This design was run with modified .lib files in place of the original ASAP7 PDK's. Gate delays, capacitances and power were changed (see the excerpt below), so these are not the results of the original ASAP7. The PDK's .lef, .gds and wire RC files are unchanged.

===== config.mk =====
export PLATFORM = asap7
export DESIGN_NAME = conv_mac_flat
export DESIGN_NICKNAME = d
export VERILOG_FILES = /design/src/rtl/conv_pkg.sv /design/src/rtl/conv_mac_if.sv /design/src/rtl/count_n.sv /design/src/rtl/conv_mac.sv /design/src/flat_wrapper.sv
export SDC_FILE = /design/constraint.sdc
export NUM_CORES = 2
export LEC_CHECK = 0
export ABC_AREA = 1
export BUFFER_PORTS_ARGS = -buffer_cell BUFx4_ASAP7_75t_R
export CORE_AREA = 2 2 53.8 28.2
export CORNER = WC
export DETAILED_ROUTE_END_ITERATION = 6
export DIE_AREA = 0 0 55.8 30.2
export PLACE_DENSITY = 0.85
export SLEW_MARGIN = 15
export SYNTH_ARGS = -nofsm -noshare
export SYNTH_HDL_FRONTEND = slang
export SYNTH_SLANG_ARGS = --single-unit
export WC_NLDM_LIB_FILES = /design/modified/asap7sc7p5t_AO_RVT_SS_nldm_211120.lib /design/modified/asap7sc7p5t_INVBUF_RVT_SS_nldm_220122.lib /design/modified/asap7sc7p5t_OA_RVT_SS_nldm_211120.lib /design/modified/asap7sc7p5t_SIMPLE_RVT_SS_nldm_211120.lib /design/modified/asap7sc7p5t_SEQ_RVT_SS_nldm_220123.lib

===== constraint.sdc =====
# times in ps, capacitances in fF
create_clock -name clk -period 3340 [get_ports clk]
set_input_delay 668 -clock clk [delete_from_list [all_inputs] [get_ports clk]]
set_output_delay 668 -clock clk [all_outputs]
set_load 2 [all_outputs]

===== src/rtl/conv_pkg.sv =====
// conv_pkg -- shared constants and types for the conv_mac block.
//   KW   : kernel width/height (3x3 taps)
//   FW   : output frame width/height (19x19 positions)
//   CH   : channels per beat (16)
//   DW   : weight/pixel width (signed 8 bit)
//   ACCW : accumulator / result width (24 bit)
//   state_t : conv_mac control FSM states
package conv_pkg;

    localparam int KW   = 3;
    localparam int FW   = 19;
    localparam int CH   = 16;
    localparam int DW   = 8;
    localparam int ACCW = 24;

    // One w*px product is full precision; 16 of them need 4 more bits.
    localparam int PW   = 2 * DW;
    localparam int SW   = PW + 4;

    localparam int KCW  = $clog2(KW);
    localparam int FCW  = $clog2(FW);

    typedef enum logic [1:0] {
        ST_IDLE  = 2'd0,
        ST_RUN   = 2'd1,
        ST_DRAIN = 2'd2
    } state_t;

endpackage


===== src/rtl/conv_mac_if.sv =====
// conv_mac_if -- beat input / result output bundle of conv_mac.
//   start              : one-cycle frame start pulse
//   in_valid/w_data/px_data : input beat, 16 signed 8-bit lanes each
//   out_valid/acc_out/out_X/out_Y : one finished 3x3x16 sum and its position
//   busy, finish       : frame status
//   state              : debug view of the control FSM
//
// Handshake: a beat transfers on a rising clk edge where in_valid=1 and the
// block is in RUN; there is no back-pressure, so in_valid in any other state
// is simply dropped. out_valid is a one-cycle strobe with no ready; the
// consumer must take the result in that cycle.
interface conv_mac_if;
    import conv_pkg::*;

    logic                   start;
    logic                   in_valid;
    logic [CH*DW-1:0]       w_data;
    logic [CH*DW-1:0]       px_data;
    logic                   out_valid;
    logic signed [ACCW-1:0] acc_out;
    logic [FCW-1:0]         out_X;
    logic [FCW-1:0]         out_Y;
    logic                   busy;
    logic                   finish;
    state_t                 state;

    modport master (
        output start, in_valid, w_data, px_data,
        input  out_valid, acc_out, out_X, out_Y, busy, finish, state
    );

    modport slave (
        input  start, in_valid, w_data, px_data,
        output out_valid, acc_out, out_X, out_Y, busy, finish, state
    );

endinterface


===== src/rtl/count_n.sv =====
// count_n -- modulo-MOD up counter.
//   clk, xrst : clock, asynchronous active-low reset
//   enable    : advance by one this edge
//   q         : current count, 0..MOD-1
//   max       : q is at MOD-1 (the next enabled edge wraps to 0)
module count_n #(
    parameter int MOD = 3
) (
    input  logic                   clk,
    input  logic                   xrst,
    input  logic                   enable,
    output logic [$clog2(MOD)-1:0] q,
    output logic                   max
);

    localparam int            QW   = $clog2(MOD);
    localparam logic [QW-1:0] LAST = QW'(MOD - 1);

    assign max = (q == LAST);

    always_ff @(posedge clk or negedge xrst) begin
        if (!xrst) begin
            q <= '0;
        end else if (enable) begin
            q <= max ? '0 : q + QW'(1);
        end
    end

endmodule


===== src/rtl/conv_mac.sv =====
// conv_mac -- 3x3x16 convolution multiply-accumulate over a 19x19 output frame.
//   clk, xrst : clock, asynchronous active-low reset
//   bus       : conv_mac_if.slave (beats in, results and status out)
//
// Beats arrive in order x (innermost), y, X, Y. Pipeline:
//   stage 1 : 16 full-precision products
//   stage 2 : 20-bit sum of the products
//   stage 3 : 24-bit accumulator over the 9 taps; the result is published
//             on the last tap, three cycles after that beat was accepted.
// Valid, first/last-tap flags and X/Y tags travel with the data, so gaps in
// in_valid only create bubbles and never disturb a partial sum.
module conv_mac
    import conv_pkg::*;
(
    input  logic      clk,
    input  logic      xrst,
    conv_mac_if.slave bus
);

    state_t state_q;
    logic   busy_q;

    logic accept;
    logic [KCW-1:0] cnt_x, cnt_y;
    logic [FCW-1:0] pos_x, pos_y;
    logic max_x, max_y, max_px, max_py;
    logic en_y, en_px, en_py, last_beat;

    assign accept    = (state_q == ST_RUN) && bus.in_valid;
    assign en_y      = accept && max_x;
    assign en_px     = en_y && max_y;
    assign en_py     = en_px && max_px;
    assign last_beat = en_py && max_py;

    // A full frame wraps every counter back to 0, and reset clears them, so
    // the chain always reads 0 when a start is honoured.
    count_n #(.MOD(KW)) u_cnt_x (
        .clk(clk), .xrst(xrst), .enable(accept), .q(cnt_x), .max(max_x)
    );
    count_n #(.MOD(KW)) u_cnt_y (
        .clk(clk), .xrst(xrst), .enable(en_y), .q(cnt_y), .max(max_y)
    );
    count_n #(.MOD(FW)) u_cnt_px (
        .clk(clk), .xrst(xrst), .enable(en_px), .q(pos_x), .max(max_px)
    );
    count_n #(.MOD(FW)) u_cnt_py (
        .clk(clk), .xrst(xrst), .enable(en_py), .q(pos_y), .max(max_py)
    );

    // ---------------- stage 1: products ----------------
    logic signed [PW-1:0] prod_d  [CH];
    logic signed [PW-1:0] s1_prod [CH];
    logic                 s1_valid, s1_first, s1_last;
    logic [FCW-1:0]       s1_x, s1_y;

    always_comb begin
        for (int c = 0; c < CH; c++) begin
            prod_d[c] = PW'($signed(bus.w_data[DW*c +: DW])) *
                        PW'($signed(bus.px_data[DW*c +: DW]));
        end
    end

    always_ff @(posedge clk or negedge xrst) begin
        if (!xrst) begin
            s1_valid <= 1'b0;
            s1_first <= 1'b0;
            s1_last  <= 1'b0;
            s1_x     <= '0;
            s1_y     <= '0;
            for (int c = 0; c < CH; c++) begin
                s1_prod[c] <= '0;
            end
        end else begin
            s1_valid <= accept;
            if (accept) begin
                for (int c = 0; c < CH; c++) begin
                    s1_prod[c] <= prod_d[c];
                end
                s1_first <= (cnt_x == '0) && (cnt_y == '0);
                s1_last  <= max_x && max_y;
                s1_x     <= pos_x;
                s1_y     <= pos_y;
            end
        end
    end

    // ---------------- stage 2: channel sum ----------------
    logic signed [SW-1:0] sum_d;
    logic signed [SW-1:0] s2_sum;
    logic                 s2_valid, s2_first, s2_last;
    logic [FCW-1:0]       s2_x, s2_y;

    always_comb begin
        sum_d = '0;
        for (int c = 0; c < CH; c++) begin
            sum_d = sum_d + SW'(s1_prod[c]);
        end
    end

    always_ff @(posedge clk or negedge xrst) begin
        if (!xrst) begin
            s2_valid <= 1'b0;
            s2_first <= 1'b0;
            s2_last  <= 1'b0;
            s2_x     <= '0;
            s2_y     <= '0;
            s2_sum   <= '0;
        end else begin
            s2_valid <= s1_valid;
            if (s1_valid) begin
                s2_sum   <= sum_d;
                s2_first <= s1_first;
                s2_last  <= s1_last;
                s2_x     <= s1_x;
                s2_y     <= s1_y;
            end
        end
    end

    // ---------------- stage 3: tap accumulator ----------------
    // 9 * 16 * 16384 fits in 24 signed bits, so no saturation is needed.
    logic signed [ACCW-1:0] acc_q, acc_next, acc_out_q;
    logic                   out_valid_q, finish_q;
    logic [FCW-1:0]         out_x_q, out_y_q;
    logic                   s2_emit;

    assign acc_next = s2_first ? ACCW'(s2_sum) : acc_q + ACCW'(s2_sum);
    assign s2_emit  = s2_valid && s2_last;

    always_ff @(posedge clk or negedge xrst) begin
        if (!xrst) begin
            acc_q       <= '0;
            acc_out_q   <= '0;
            out_x_q     <= '0;
            out_y_q     <= '0;
            out_valid_q <= 1'b0;
            finish_q    <= 1'b0;
        end else begin
            out_valid_q <= s2_emit;
            finish_q    <= s2_emit && (s2_x == FCW'(FW - 1)) && (s2_y == FCW'(FW - 1));
            if (s2_valid) begin
                acc_q <= acc_next;
            end
            // Published result fields only move on a completed sum.
            if (s2_emit) begin
                acc_out_q <= acc_next;
                out_x_q   <= s2_x;
                out_y_q   <= s2_y;
            end
        end
    end

    // ---------------- control FSM ----------------
    // DRAIN leaves on the edge after finish, so a start in the finish cycle
    // still sees DRAIN and is dropped.
    always_ff @(posedge clk or negedge xrst) begin
        if (!xrst) begin
            state_q <= ST_IDLE;
            busy_q  <= 1'b0;
        end else begin
            unique case (state_q)
                ST_IDLE: begin
                    if (bus.start) begin
                        state_q <= ST_RUN;
                        busy_q  <= 1'b1;
                    end
                end
                ST_RUN: begin
                    if (last_beat) begin
                        state_q <= ST_DRAIN;
                    end
                end
                ST_DRAIN: begin
                    if (finish_q) begin
                        state_q <= ST_IDLE;
                        busy_q  <= 1'b0;
                    end
                end
                default: begin
                    state_q <= ST_IDLE;
                    busy_q  <= 1'b0;
                end
            endcase
        end
    end

    assign bus.out_valid = out_valid_q;
    assign bus.acc_out   = acc_out_q;
    assign bus.out_X     = out_x_q;
    assign bus.out_Y     = out_y_q;
    assign bus.finish    = finish_q;
    assign bus.busy      = busy_q;
    assign bus.state     = state_q;

endmodule


===== src/flat_wrapper.sv =====
// flat-port wrapper written by rule: the top's interface ports become plain ports
module conv_mac_flat import conv_pkg::*;
  (clk, xrst, bus_start, bus_in_valid, bus_w_data, bus_px_data, bus_out_valid, bus_acc_out, bus_out_X, bus_out_Y, bus_busy, bus_finish, bus_state);
  conv_mac_if bus_i ();
  input  logic clk;
  input  logic xrst;
  input wire logic [$bits(bus_i.start)-1:0] bus_start;
  input wire logic [$bits(bus_i.in_valid)-1:0] bus_in_valid;
  input wire logic [$bits(bus_i.w_data)-1:0] bus_w_data;
  input wire logic [$bits(bus_i.px_data)-1:0] bus_px_data;
  output wire logic [$bits(bus_i.out_valid)-1:0] bus_out_valid;
  output wire logic [$bits(bus_i.acc_out)-1:0] bus_acc_out;
  output wire logic [$bits(bus_i.out_X)-1:0] bus_out_X;
  output wire logic [$bits(bus_i.out_Y)-1:0] bus_out_Y;
  output wire logic [$bits(bus_i.busy)-1:0] bus_busy;
  output wire logic [$bits(bus_i.finish)-1:0] bus_finish;
  output wire logic [$bits(bus_i.state)-1:0] bus_state;
  assign bus_i.start = bus_start;
  assign bus_i.in_valid = bus_in_valid;
  assign bus_i.w_data = bus_w_data;
  assign bus_i.px_data = bus_px_data;
  assign bus_out_valid = bus_i.out_valid;
  assign bus_acc_out = bus_i.acc_out;
  assign bus_out_X = bus_i.out_X;
  assign bus_out_Y = bus_i.out_Y;
  assign bus_busy = bus_i.busy;
  assign bus_finish = bus_i.finish;
  assign bus_state = bus_i.state;
  conv_mac u_core (.clk(clk), .xrst(xrst), .bus(bus_i));
endmodule

===== asap7_excerpts/config.mk =====
# Excerpt of asap7/config.mk
# A value set with ?= is a default, which the design's own settings replace.
export DONT_USE_CELLS          = *x1p*_ASAP7* *xp*_ASAP7*
export DONT_USE_CELLS          += SDF* ICG*
export IO_PLACER_H             ?= M4
export IO_PLACER_V             ?= M5
export MIN_ROUTING_LAYER       ?= M2
export MIN_CLK_ROUTING_LAYER   ?= M4
export MAX_ROUTING_LAYER       ?= M7

===== asap7_excerpts/tech.lef =====
# Excerpt of asap7/lef/asap7_tech_1x_201209.lef
LAYER M1
  TYPE ROUTING ;
  DIRECTION VERTICAL ;
  PITCH 0.036 ;
  WIDTH 0.018 ;
END M1
LAYER M2
  TYPE ROUTING ;
  DIRECTION HORIZONTAL ;
  WIDTH 0.018 ;
  PITCH 0.045 0.036 ;
END M2
LAYER M3
  TYPE ROUTING ;
  DIRECTION VERTICAL ;
  PITCH 0.036 ;
  WIDTH 0.018 ;
END M3
LAYER M4
  TYPE ROUTING ;
  DIRECTION HORIZONTAL ;
  PITCH 0.048 ;
  WIDTH 0.024 ;
END M4
LAYER M5
  TYPE ROUTING ;
  DIRECTION VERTICAL ;
  PITCH 0.048 ;
  WIDTH 0.024 ;
END M5
LAYER M6
  TYPE ROUTING ;
  DIRECTION HORIZONTAL ;
  PITCH 0.064 ;
  WIDTH 0.032 ;
END M6
LAYER M7
  TYPE ROUTING ;
  DIRECTION VERTICAL ;
  PITCH 0.064 ;
  WIDTH 0.032 ;
  TYPE ROUTING ;
  DIRECTION VERTICAL ;
END M7
# Excerpt of asap7/lef/asap7sc7p5t_28_R_1x_220121a.lef
SITE asap7sc7p5t
  CLASS CORE ;
  SIZE 0.054 BY 0.270 ;
END asap7sc7p5t

===== asap7_excerpts/setRC.tcl =====
# Excerpt of asap7/setRC.tcl
# kohm/um and fF/um, for estimates until the routed wires are extracted.
set_layer_rc -layer M2 -resistance 4.62311E-02 -capacitance 1.84542E-01
set_layer_rc -layer M3 -resistance 3.63251E-02 -capacitance 1.53955E-01
set_layer_rc -layer M4 -resistance 2.03083E-02 -capacitance 1.89434E-01
set_layer_rc -layer M5 -resistance 1.93005E-02 -capacitance 1.71593E-01
set_layer_rc -layer M6 -resistance 1.18619E-02 -capacitance 1.76146E-01
set_layer_rc -layer M7 -resistance 1.25311E-02 -capacitance 1.47030E-01
set_wire_rc -signal -resistance 3.23151E-02 -capacitance 1.73323E-01
set_wire_rc -clock -resistance 5.13971E-02 -capacitance 1.44549E-01

===== asap7_excerpts/modified/cells.lib =====
/* modified .lib (not the original values) */
/* An excerpt, not the whole library; the values are the modified ones that the flow read. It holds,
   for a selection of cell families, the type with the most total area after synthesis. Some cells
   of the worst setup path after synthesis are included. Some of that path's arcs have their delay
   table, with only the index points near the path's slews and loads. Where several tables fit an
   arc's edges, the slowest sets its delay; tables that set no delay on this path are left out.
   Further tables are examples, with their first few index points only. All files have the units and
   conditions of the first. Everything else is left out. */
/* /design/modified/asap7sc7p5t_AO_RVT_SS_nldm_211120.lib (modified) */
library (asap7sc7p5t_AO_RVT_SS_nldm_211120) {
  delay_model : table_lookup;
  capacitive_load_unit (1,ff);
  leakage_power_unit : "1pW";
  time_unit : "1ps";
  voltage_unit : "1V";
  nom_voltage : 0.63;
  lu_table_template (delay_template_7x7_x1) {
    variable_1 : input_net_transition;
    variable_2 : total_output_net_capacitance;
  }
  cell (AO21x1_ASAP7_75t_R) {
    area : 0.08748;
    leakage_power () {
      value : 3462.39;
    }
    pin (Y) {
      direction : output;
      function : "(A1 * A2) + (B)";
      timing () {
        related_pin : "A1";
        timing_sense : positive_unate;
        timing_type : combinational;
        cell_rise (delay_template_7x7_x1) {
          index_1 ("10, 20, 40, 80");
          index_2 ("0.72, 1.44");
          values ( \
            "19.3393, 23.2565", \
            "21.1602, 25.0519", \
            "24.4256, 28.366", \
            "29.2724, 33.2645" \
          );
        }
      }
    }
    pin (A1) {
      direction : input;
      capacitance : 0.746034;
    }
    pin (A2) {
      direction : input;
      capacitance : 0.765965;
    }
    pin (B) {
      direction : input;
      capacitance : 0.767254;
    }
  }
}
/* /design/modified/asap7sc7p5t_INVBUF_RVT_SS_nldm_220122.lib (modified) */
library (asap7sc7p5t_INVBUF_RVT_SS_nldm_211120) {
  lu_table_template (delay_template_7x7_x1) {
    variable_1 : input_net_transition;
    variable_2 : total_output_net_capacitance;
  }
  cell (BUFx2_ASAP7_75t_R) {
    area : 0.0729;
    leakage_power () {
      value : 2772.27;
    }
    pin (Y) {
      direction : output;
      function : "A";
      timing () {
        related_pin : "A";
        timing_sense : positive_unate;
        timing_type : combinational;
        cell_rise (delay_template_7x7_x1) {
          index_1 ("5, 10, 20");
          index_2 ("1.44, 2.88");
          values ( \
            "17.5731, 21.3875", \
            "18.939, 22.7704", \
            "21.5258, 25.3227" \
          );
        }
      }
    }
    pin (A) {
      direction : input;
      capacitance : 0.5065;
    }
  }
  cell (INVx1_ASAP7_75t_R) {
    area : 0.04374;
    leakage_power () {
      value : 982.95;
    }
    pin (Y) {
      direction : output;
      function : "!A";
      timing () {
        related_pin : "A";
        timing_sense : negative_unate;
        timing_type : combinational;
        cell_fall (delay_template_7x7_x1) {
          index_1 ("80, 160");
          index_2 ("0.72, 1.44, 2.88, 5.76");
          values ( \
            "25.6781, 34.1902, 46.6695, 65.0246", \
            "34.7481, 46.502, 63.6979, 89.7525" \
          );
        }
      }
    }
    pin (A) {
      direction : input;
      capacitance : 0.711882;
    }
  }
}
/* /design/modified/asap7sc7p5t_OA_RVT_SS_nldm_211120.lib (modified) */
library (asap7sc7p5t_OA_RVT_SS_nldm_211120) {
  lu_table_template (delay_template_7x7_x1) {
    variable_1 : input_net_transition;
    variable_2 : total_output_net_capacitance;
  }
  cell (OA21x2_ASAP7_75t_R) {
    area : 0.10206;
    pin (Y) {
      direction : output;
      function : "(A1 * B) + (A2 * B)";
      timing () {
        related_pin : "A1";
        timing_sense : positive_unate;
        timing_type : combinational;
        cell_fall (delay_template_7x7_x1) {
          index_1 ("20, 40, 80");
          index_2 ("1.44, 2.88");
          values ( \
            "28.3203, 32.0885", \
            "31.6901, 35.4335", \
            "37.1614, 41.1171" \
          );
        }
      }
    }
    pin (A1) {
      direction : input;
      capacitance : 0.605346;
    }
    pin (A2) {
      direction : input;
      capacitance : 0.64065;
    }
    pin (B) {
      direction : input;
      capacitance : 0.627297;
    }
  }
  cell (OAI21x1_ASAP7_75t_R) {
    area : 0.11664;
    leakage_power () {
      value : 1985.58;
    }
    pin (Y) {
      direction : output;
      function : "(!A1 * !A2) + (!B)";
    }
    pin (A1) {
      direction : input;
      capacitance : 1.21332;
    }
    pin (A2) {
      direction : input;
      capacitance : 1.03175;
    }
    pin (B) {
      direction : input;
      capacitance : 1.37772;
    }
  }
}
/* /design/modified/asap7sc7p5t_SIMPLE_RVT_SS_nldm_211120.lib (modified) */
library (asap7sc7p5t_SIMPLE_RVT_SS_nldm_211120) {
  lu_table_template (delay_template_7x7_x1) {
    variable_1 : input_net_transition;
    variable_2 : total_output_net_capacitance;
  }
  power_lut_template (power_template_7x7_x1) {
    variable_1 : input_transition_time;
    variable_2 : total_output_net_capacitance;
  }
  cell (AND2x2_ASAP7_75t_R) {
    area : 0.08748;
    leakage_power () {
      value : 4946.03;
    }
    pin (Y) {
      direction : output;
      function : "(A * B)";
      timing () {
        related_pin : "A";
        timing_sense : positive_unate;
        timing_type : combinational;
        cell_rise (delay_template_7x7_x1) {
          index_1 ("5, 10, 20");
          index_2 ("1.44, 2.88");
          values ( \
            "29.7482, 35.713", \
            "31.2473, 37.2092", \
            "34.0012, 39.9445" \
          );
        }
      }
    }
    pin (A) {
      direction : input;
      capacitance : 0.510145;
    }
    pin (B) {
      direction : input;
      capacitance : 0.559042;
    }
  }
  cell (FAx1_ASAP7_75t_R) {
    area : 0.20412;
    leakage_power () {
      value : 4311.11;
    }
    pin (CON) {
      direction : output;
      function : "(!A * !B) + (!A * !CI) + (!B * !CI)";
      timing () {
        related_pin : "A";
        timing_sense : negative_unate;
        timing_type : combinational;
        when : "(B * !CI)";
        cell_rise (delay_template_7x7_x1) {
          index_1 ("20, 40, 80");
          index_2 ("0.72, 1.44, 2.88");
          values ( \
            "38.7713, 49.5199, 70.7271", \
            "44.9408, 55.6981, 76.9488", \
            "54.7671, 66.9454, 88.5273" \
          );
        }
      }
      internal_power () {
        related_pin : "CI";
        when : "(!A * B)";
        rise_power (power_template_7x7_x1) {
          index_1 ("5, 10, 20");
          index_2 ("0.72, 1.44");
          values ( \
            "0.172233, 0.172846", \
            "0.171183, 0.172242", \
            "0.168516, 0.169835" \
          );
        }
      }
    }
    pin (SN) {
      direction : output;
      function : "(A * B * !CI) + (A * !B * CI) + (!A * B * CI) + (!A * !B * !CI)";
    }
    pin (A) {
      direction : input;
      capacitance : 2.26992;
    }
    pin (B) {
      direction : input;
      capacitance : 2.48369;
    }
    pin (CI) {
      direction : input;
      capacitance : 1.88474;
    }
  }
  cell (NAND2x1_ASAP7_75t_R) {
    area : 0.08748;
    leakage_power () {
      value : 1591.04;
    }
    pin (Y) {
      direction : output;
      function : "(!A) + (!B)";
      timing () {
        related_pin : "B";
        timing_sense : negative_unate;
        timing_type : combinational;
        cell_rise (delay_template_7x7_x1) {
          index_1 ("5, 10, 20");
          index_2 ("0.72, 1.44, 2.88");
          values ( \
            "10.642, 14.8526, 22.9532", \
            "12.0065, 16.2654, 24.3921", \
            "15.0913, 19.1949, 27.4055" \
          );
        }
      }
    }
    pin (A) {
      direction : input;
      capacitance : 0.924899;
    }
    pin (B) {
      direction : input;
      capacitance : 0.924444;
    }
  }
  cell (NOR2x1_ASAP7_75t_R) {
    area : 0.08748;
    leakage_power () {
      value : 1798.86;
    }
    pin (Y) {
      direction : output;
      function : "(!A * !B)";
      timing () {
        related_pin : "A";
        timing_sense : negative_unate;
        timing_type : combinational;
        cell_rise (delay_template_7x7_x1) {
          index_1 ("5, 10");
          index_2 ("0.72, 1.44");
          values ( \
            "11.1558, 14.8758", \
            "12.4614, 16.2091" \
          );
        }
      }
      internal_power () {
        related_pin : "B";
        rise_power (power_template_7x7_x1) {
          index_1 ("5, 10, 20");
          index_2 ("0.72, 1.44");
          values ( \
            "0.134297, 0.136252", \
            "0.130696, 0.133041", \
            "0.127792, 0.129699" \
          );
        }
      }
    }
    pin (A) {
      direction : input;
      capacitance : 0.893195;
    }
    pin (B) {
      direction : input;
      capacitance : 0.907871;
    }
  }
  cell (OR3x1_ASAP7_75t_R) {
    area : 0.08748;
    leakage_power () {
      value : 1466.12;
    }
    pin (Y) {
      direction : output;
      function : "(A) + (B) + (C)";
      timing () {
        related_pin : "C";
        timing_sense : positive_unate;
        timing_type : combinational;
        cell_fall (delay_template_7x7_x1) {
          index_1 ("20, 40, 80");
          index_2 ("0.72, 1.44, 2.88");
          values ( \
            "39.8092, 44.5573, 52.3217", \
            "42.9669, 47.7093, 55.4472", \
            "48.041, 52.9689, 60.8951" \
          );
        }
      }
    }
    pin (A) {
      direction : input;
      capacitance : 0.79631;
    }
    pin (B) {
      direction : input;
      capacitance : 0.740809;
    }
    pin (C) {
      direction : input;
      capacitance : 0.741565;
    }
  }
  cell (TIEHIx1_ASAP7_75t_R) {
    area : 0.04374;
    leakage_power () {
      value : 1.51222;
    }
    pin (H) {
      direction : output;
      function : "1";
    }
  }
  cell (XOR2x2_ASAP7_75t_R) {
    area : 0.16038;
    leakage_power () {
      value : 4673.97;
    }
    pin (Y) {
      direction : output;
      function : "(A * !B) + (!A * B)";
      timing () {
        related_pin : "A";
        timing_sense : negative_unate;
        timing_type : combinational;
        when : "B";
        cell_rise (delay_template_7x7_x1) {
          index_1 ("10, 20");
          index_2 ("1.44, 2.88, 5.76");
          values ( \
            "46.728, 52.3711, 62.1898", \
            "49.8866, 55.5811, 65.4009" \
          );
        }
      }
    }
    pin (A) {
      direction : input;
      capacitance : 0.89809;
    }
    pin (B) {
      direction : input;
      capacitance : 0.955225;
    }
  }
}
/* /design/modified/asap7sc7p5t_SEQ_RVT_SS_nldm_220123.lib (modified) */
library (asap7sc7p5t_SEQ_RVT_SS_nldm_220123) {
  lu_table_template (delay_template_7x7) {
    variable_1 : input_net_transition;
    variable_2 : total_output_net_capacitance;
  }
  power_lut_template (passive_power_template_7x1) {
    variable_1 : input_transition_time;
  }
  cell (DFFASRHQNx1_ASAP7_75t_R) {
    area : 0.37908;
    leakage_power () {
      value : 4965.44;
    }
    pin (QN) {
      direction : output;
      function : "IQN";
      timing () {
        related_pin : "CLK";
        timing_sense : non_unate;
        timing_type : rising_edge;
        cell_fall (delay_template_7x7) {
          index_1 ("5, 10, 20");
          index_2 ("0.72, 1.44");
          values ( \
            "53.0279, 59.2009", \
            "54.2371, 60.4241", \
            "56.6801, 62.8516" \
          );
        }
      }
    }
    pin (CLK) {
      direction : input;
      capacitance : 0.47304;
      internal_power () {
        when : "(!D * !RESETN * !SETN * !QN)";
        rise_power (passive_power_template_7x1) {
          index_1 ("5, 10");
          values ( \
            "0.210145, 0.208589" \
          );
        }
      }
    }
    pin (D) {
      direction : input;
      capacitance : 0.575314;
    }
    pin (RESETN) {
      direction : input;
      capacitance : 0.767387;
    }
    pin (SETN) {
      direction : input;
      capacitance : 1.11879;
    }
    ff (IQN,IQNN) {
      clear : "!SETN";
      clocked_on : "CLK";
      next_state : "!D";
      preset : "!RESETN";
    }
  }
}

Results with the modified .lib:
Word level (Yosys, flattened, before mapping)
Index checks and enable logic that the tools add are counted.
{"block": "totals", "word_cells": 114, "register_bits": 379, "input_bits": 260, "out_inout_bits": 39}
{"block": "op_classes", "add_sub_neg": 20, "bitwise": 1, "multipliers": 16, "reduce_logical": 15, "muxes": 12, "eq_ne": 11}
{"op": "20-bit by 16-bit adder with 20-bit output", "n": 13}
{"op": "8-bit by 8-bit multiplier with 16-bit output", "n": 16}
{"op": "24-bit by 20-bit adder with 24-bit output", "n": 1}
{"op": "24-bit two-way mux", "n": 1}
{"op": "5-bit equality test (second input constant)", "n": 4}
{"op": "17-bit by 16-bit adder with 18-bit output", "n": 1}
{"op": "16-bit by 16-bit adder with 17-bit output", "n": 1}
{"op": "5-bit by 1-bit adder with 5-bit output (second input constant)", "n": 2}
{"op": "1-bit logical AND", "n": 10}
{"op": "2-bit two-way mux", "n": 5}
{"op": "5-bit two-way mux", "n": 2}
{"op": "2-bit equality test (second input constant)", "n": 3}
{"op": "2-bit logical NOT", "n": 3}
{"op": "2-bit one-hot mux with 3 select lines", "n": 1}
{"op": "3-bit AND reduction", "n": 2}
{"op": "2-bit by 1-bit adder with 2-bit output (second input constant)", "n": 2}
{"op": "2-bit by 1-bit inequality test with 1-bit output (second input constant)", "n": 2}
{"op": "1-bit one-hot mux with 3 select lines", "n": 1}
{"op": "2-bit by 1-bit equality test with 1-bit output (second input constant)", "n": 1}
{"op": "1-bit two-way mux", "n": 2}
{"op": "2-bit inequality test (second input constant)", "n": 1}
{"op": "1-bit inverter", "n": 1}

Depth between registers and ports, before layout
{"block": "depth", "word_depth": 15, "ltp_mapped": 37, "depth_no_buf": 37}

Cells and area by module
From an unflattened synthesis, not the netlist that was laid out.
{"block": "unflattened", "hier_cells": 7478, "hier_area_um2": 873.167}
{"mod": "conv_mac", "n_inst": 1, "seq_area_each_um2": 138.364, "area_per_inst_um2": 858.616, "cells_per_inst": 7384}
{"mod": "count_n at u_core.u_cnt_px ...", "n_inst": 2, "seq_area_each_um2": 1.895, "area_per_inst_um2": 5.365, "cells_per_inst": 32}
{"mod": "count_n at u_core.u_cnt_x ...", "n_inst": 2, "seq_area_each_um2": 0.758, "area_per_inst_um2": 1.910, "cells_per_inst": 15}

Worst setup path before layout
Ideal clock, no wire load.
{"block": "synth_path", "kind": "reg-to-reg", "start": "reg u_core.s1_prod[226] (netlist name)", "end": "reg u_core.s2_sum[18]", "stages_incl_launch_ff": 29, "synth_period_minus_slack_ps": 2004.8, "n_path_buf": 0, "setup_time_ps": 22.3, "setup_slack_ps": 1335.2, "arrival_ps": 1982.4, "t_required_ps": 3317.7, "cell_sequence": "DFFASRHQNx1 INVx1 FAx1 FAx1 FAx1 FAx1 FAx1 INVx1 FAx1 INVx1 FAx1 FAx1 INVx1 FAx1 INVx1 FAx1 INVx1 FAx1 INVx1 FAx1 INVx1 OR3x1 NAND2x1 AO21x1 OAI21x1 OR4x1 OA21x2 XOR2x2 AO21x1"}
{"block": "synth_between", "elab_chain_len": 15}
{"item": "from (decl)", "line": "conv_mac.sv:52", "source": "logic signed [PW-1:0] s1_prod [CH];"}
{"item": "from (signal, indexed assignment)", "line": "conv_mac.sv:77", "source": "s1_prod[c] <= prod_d[c];"}
{"item": "16-bit by 16-bit adder with 17-bit output", "line": "conv_mac.sv:96", "source": "sum_d = sum_d + SW'(s1_prod[c]);"}
{"item": "17-bit by 16-bit adder with 18-bit output", "line": "conv_mac.sv:96"}
{"item": "20-bit by 16-bit adder with 20-bit output (13 in series)", "line": "conv_mac.sv:96"}
{"item": "to (signal assigned)", "line": "conv_mac.sv:111", "source": "s2_sum <= sum_d;"}
{"item": "to (decl)", "line": "conv_mac.sv:89", "source": "logic signed [SW-1:0] s2_sum;"}
Every way passes these cells.
A chain may end at the register's enable or synchronous reset.

Final worst setup path
{"block": "layout_path", "start": "reg u_core.s1_prod[209] (netlist name)", "end": "reg u_core.s2_sum[16]"}
{"block": "layout_between", "elab_chain_len": 14}
{"item": "17-bit by 16-bit adder with 18-bit output", "line": "conv_mac.sv:96"}
{"item": "20-bit by 16-bit adder with 20-bit output (13 in series)", "line": "conv_mac.sv:96"}
Every way passes these cells.

Cells and area after synthesis, for the excerpt's cell types
{"cell": "FAx1", "n": 1013, "total_area_um2": 206.774}
{"cell": "DFFASRHQNx1", "n": 379, "total_area_um2": 143.671}
{"cell": "NOR2x1", "n": 1282, "total_area_um2": 112.149}
{"cell": "INVx1", "n": 1939, "total_area_um2": 84.812}
{"cell": "XOR2x2", "n": 436, "total_area_um2": 69.926}
{"cell": "NAND2x1", "n": 496, "total_area_um2": 43.390}
{"cell": "AO21x1", "n": 450, "total_area_um2": 39.366}
{"cell": "OAI21x1", "n": 245, "total_area_um2": 28.577}
{"cell": "OA21x2", "n": 149, "total_area_um2": 15.207}
{"cell": "AND2x2", "n": 160, "total_area_um2": 13.997}
{"cell": "BUFx2", "n": 151, "total_area_um2": 11.008}
{"cell": "OR3x1", "n": 83, "total_area_um2": 7.261}
{"cell": "TIEHIx1", "n": 1, "total_area_um2": 0.044}
{"cell": "other types (39)", "n": 721, "total_area_um2": 90.396}
{"cell": "all cells", "n": 7505, "total_area_um2": 866.577}

Worst setup path after synthesis, arc by arc
Ideal clock, no wire load.
{"block": "synth_path_start", "kind": "reg-to-reg", "launch_clk_at_ps": 0.0}
{"cell": "DFFASRHQNx1", "arc": "CLK->QN", "edge_in_out": "rise->fall", "in_slew_ps": 0.0, "load_fF": 0.71, "cell_delay_ps": 51.7}
{"cell": "INVx1", "arc": "A->Y", "edge_in_out": "fall->rise", "in_slew_ps": 23.0, "load_fF": 3.23, "cell_delay_ps": 34.7}
{"cell": "FAx1", "arc": "B->SN", "edge_in_out": "rise->rise", "in_slew_ps": 53.6, "load_fF": 5.19, "cell_delay_ps": 216.9}
{"cell": "FAx1", "arc": "B->SN", "edge_in_out": "rise->fall", "in_slew_ps": 276.8, "load_fF": 1.88, "cell_delay_ps": 184.8}
{"cell": "FAx1", "arc": "CI->SN", "edge_in_out": "fall->rise", "in_slew_ps": 116.4, "load_fF": 2.48, "cell_delay_ps": 153.4}
{"cell": "FAx1", "arc": "B->SN", "edge_in_out": "rise->fall", "in_slew_ps": 164.7, "load_fF": 2.48, "cell_delay_ps": 181.3}
{"cell": "FAx1", "arc": "B->CON", "edge_in_out": "fall->rise", "in_slew_ps": 118.3, "load_fF": 0.71, "cell_delay_ps": 68.4}
{"cell": "FAx1", "arc": "CON->SN", "edge_in_out": "rise->fall", "in_slew_ps": 89.4, "load_fF": 0.71, "cell_delay_ps": 38.1}
{"cell": "INVx1", "arc": "A->Y", "edge_in_out": "fall->rise", "in_slew_ps": 67.7, "load_fF": 2.48, "cell_delay_ps": 44.9}
{"cell": "FAx1", "arc": "B->SN", "edge_in_out": "rise->fall", "in_slew_ps": 55.1, "load_fF": 0.71, "cell_delay_ps": 81.5}
{"cell": "INVx1", "arc": "A->Y", "edge_in_out": "fall->rise", "in_slew_ps": 49.7, "load_fF": 2.27, "cell_delay_ps": 37.5}
{"cell": "FAx1", "arc": "A->SN", "edge_in_out": "rise->rise", "in_slew_ps": 47.0, "load_fF": 2.48, "cell_delay_ps": 128.1}
{"cell": "[... 7 more ...]"}
{"cell": "FAx1", "arc": "A->CON", "edge_in_out": "fall->rise", "in_slew_ps": 40.7, "load_fF": 1.34, "cell_delay_ps": 54.4}
{"cell": "INVx1", "arc": "A->Y", "edge_in_out": "rise->fall", "in_slew_ps": 84.4, "load_fF": 2.27, "cell_delay_ps": 42.2}
{"cell": "FAx1", "arc": "A->CON", "edge_in_out": "fall->rise", "in_slew_ps": 45.0, "load_fF": 1.47, "cell_delay_ps": 57.6}
{"cell": "INVx1", "arc": "A->Y", "edge_in_out": "rise->fall", "in_slew_ps": 92.4, "load_fF": 1.38, "cell_delay_ps": 35.4}
{"cell": "OR3x1", "arc": "C->Y", "edge_in_out": "fall->fall", "in_slew_ps": 37.7, "load_fF": 0.92, "cell_delay_ps": 44.0}
{"cell": "NAND2x1", "arc": "B->Y", "edge_in_out": "fall->rise", "in_slew_ps": 18.1, "load_fF": 1.58, "cell_delay_ps": 19.4}
{"cell": "AO21x1", "arc": "A1->Y", "edge_in_out": "rise->rise", "in_slew_ps": 29.3, "load_fF": 1.38, "cell_delay_ps": 26.2}
{"cell": "OAI21x1", "arc": "B->Y", "edge_in_out": "rise->fall", "in_slew_ps": 19.9, "load_fF": 2.26, "cell_delay_ps": 16.5}
{"cell": "OR4x1", "arc": "A->Y", "edge_in_out": "fall->fall", "in_slew_ps": 34.2, "load_fF": 1.53, "cell_delay_ps": 54.0}
{"cell": "OA21x2", "arc": "A1->Y", "edge_in_out": "fall->fall", "in_slew_ps": 26.6, "load_fF": 0.90, "cell_delay_ps": 28.0}
{"cell": "XOR2x2", "arc": "A->Y", "edge_in_out": "fall->rise", "in_slew_ps": 10.8, "load_fF": 0.75, "cell_delay_ps": 44.3}
{"cell": "AO21x1", "arc": "A1->Y", "edge_in_out": "rise->rise", "in_slew_ps": 14.6, "load_fF": 0.58, "cell_delay_ps": 19.4}
{"block": "synth_path_end", "arrival_ps": 1982.4, "t_required_ps": 3317.7, "setup_slack_ps": 1335.2}

Results with the modified .lib:
==> metrics.txt <==
post-CTS setup buffers=0; worst r2r path cells=33; router iterations before antenna repair=6; hold-fix buffers at CTS=0; IO Pins=299; Max Transition Viols Final=0; Max-Cap Viols=0; distinct cell type count after synthesis=52; CTS Sinks=379; number of port buffers=298; Row Count=96; Syn Inst Count=around 7500; critical path arrival=2216 ps; share of layout cells above drive strength 1=approximately 17%; Initial Utilization=64.6%; slowest stage delay, CP=about 200 ps; crit path launch=u_core.s1_prod[209]$_DFFE_PN0P_; register bit count reported by yosys=379; DRT antenna net count=0; # setup viols final=0; min Tclk post-route=2162 ps; Clk Latency, worst-skew pair=84 ps; vias in the first global route=56400; Post-route DRC=0; warnings from Yosys=1; DP HPWL=about 17000 µm; status=finished, final reports clean; syn_area_per_cell=0.115 µm²; CTS tree=built; die height=30.2 µm; Least-Margin Pin Slew=283 ps; post-synthesis adder-cell area fraction=between 20% and 30%; TritonCTS Buffers=20; Required @ worst endpoint=3393 ps; Final Hold Vio Count=0; complex-gate fraction of the synthesized area=13.1%; Clock transition at path regs=just under 20 ps; CTS resizes=0; first-pass GRT wire length=30200 µm; Ant. Diodes=0; all-layer global routing usage=13.8%; Horiz. Die Dim=55.8 µm; Slowest-stage cell, CP=FAx1; reg2reg start=u_core.s1_prod[209]$_DFFE_PN0P_; commonest non-fill, non-tap cells in the layout=INVx1 (1934), NOR2x1 (1282), FAx1 (1013), NAND2x1 (496), AO21x1 (450); worst min-delay path class=flip-flop to flip-flop; ys async rst share=100%; sequential fraction of the synthesis area=between 15 and 20%; Critical Path Most Common Cell=FAx1; total grt overflow=0; Via density=7.24; aggregate routed wire length=19200 µm; Slew headroom=11.5%; Area Overhead vs Synth=6.33%; Min-Delay Path Depth=1; DRT iter0 DRCs=1864; drt wl/cell=2.30 µm; # nets final=9314; total negative setup slack=0 ps; Via Count=a little over 60000; top_reg_cell synth=DFFASRHQNx1; htree depth=1; worst hold start=u_core.s1_prod[35]$_DFFE_PN0P_; RSZ-0062 raised after global routing=no; largest family of logic cells by synthesized area=adder cells; die footprint=around 1700 µm²; core footprint=around 1300 µm²; Root Buffer Master=BUFx16f; Layout Skew=between 10 and 15 ps; fmax=0.462 GHz; Syn Std Cell Area=approximately 870 µm²; Placer Congestion=0.663; post-synthesis simple-gate area fraction=24.2%; critical path class=flip-flop to flip-flop; CP Launch Type=flip-flop; commonest non-fill, non-tap cell in the layout=INVx1; crit end category=flip-flop; largest net degree at the start of global routing=114; period utilization=64.7%; synthesized-area fraction occupied by xor and xnor cells=roughly 9.6%; CTS max path bufs=3; worst-path maximum fanout=3
[synthesized netlist by cell type (11+ instances only)]
master,number,area share (%)
OA22x2,11,0.19
NOR3x1,58,1.1
AND3x1,64,0.65
DFFASRHQNx1,379,17
XOR2x2,436,8.1
BUFx3,25,0.25
FAx1,1013,24
AO22x1,30,0.45
OA21x2,149,1.8
NAND2x1,496,5.0
INVx2,49,0.33
AND2x2,160,1.6
OA211x2,16,0.22
XNOR2x2,74,1.4
OR3x1,83,0.84
INVx1,1939,9.8
AO21x1,450,4.5
NAND3x1,46,0.85
AOI21x1,124,1.7
OAI21x1,245,3.3
NOR2x2,24,0.40
OR2x2,16,0.16
AO32x1,23,0.31
NAND2x2,16,0.27
MAJx2,34,0.51
NOR2x1,1282,13
OAI22x1,15,0.25
BUFx2,151,1.3
INVx3,18,0.15
[through the flow]
stage	instance area, µm²	utilization (%)	instances	hold WS, ps	worst slack, ps
4_1_cts	920	68.6	8339	55.2	1183
2_1_floorplan	883	-	7883	53.0	1335
3_5_place_dp	909	67.8	8303	54.9	1190
6_report	921	68.7	8345	55.7	1178
5_1_grt	921	68.7	8345	57.6	1083
3_3_place_gp	909	67.8	8303	54.7	1193
[critical path, delay by kind of cell, from the launching register on]
kind | cells | cell delay (ps)
fa+ha+maj | 12 | 1390
flops | 1 | 77
simple gates | 5 | 141
compound gates | 6 | 126
buf+inv | 10 | 394
[area by class of cell]
class / instances / area (µm²)
clock buffer: 29 / 10.4
tap: 290 / 8.46
sequential: 379 / 144
multi-input combinational: 4915 / 617
clock inverter: 7 / 0.831
fill: 6656 / 419
inverter: 2018 / 90.2
timing repair buffer: 328 / 34.2
tie: 379 / 16.6
[registers in the layout (all words and copies together) (netlist names), 5 cells and up]
register            flops
u_core.acc_q           24
u_core.bus.acc_out     24
u_core.bus.out_X        5
u_core.bus.out_Y        5
u_core.s1_prod        256
u_core.s1_x             5
u_core.s1_y             5
u_core.s2_sum          20
u_core.s2_x             5
u_core.s2_y             5
u_core.u_cnt_px.q       5
u_core.u_cnt_py.q       5
[per-layer routing]
metal  vias to the layer above  track usage [%]  wire length (µm)  share of wire, %
M1                       20500                -                 -                 -
M2                       33700             35.7              6180                32
M3                        5758             23.3              8020                42
M4                         436             7.49              4340                23
M5                          31             2.20               589               3.1
M6                           0            0.193                53              0.28
M7                           -                0                 0                 0
[final timing paths]
kind	endpoint	slack, ps
hold / removal	u_core.s1_prod[35]$_DFFE_PN0P_	56
setup reg to reg	u_core.s2_sum[16]$_DFFE_PN0P_	1178
max in group asynchronous	u_core.s1_prod[84]$_DFFE_PN0P_	2356
setup / recovery	u_core.s2_sum[16]$_DFFE_PN0P_	1178
min in group asynchronous	u_core.bus.out_valid$_DFF_PN0_	602
hold reg to reg	u_core.s1_prod[35]$_DFFE_PN0P_	56
[kinds of logic after synthesis]
group	count (synthesis)
other	1
and+or+nand+nor	2263
AOI/OAI and AO/OA	1087
adders and majority gates	1047
xor gates and xnor gates	518
buffers and inverters	2210
DFF	379
Power is not shown: default switching activity piles up to over one toggle a cycle in this logic, so the estimate is an artifact.
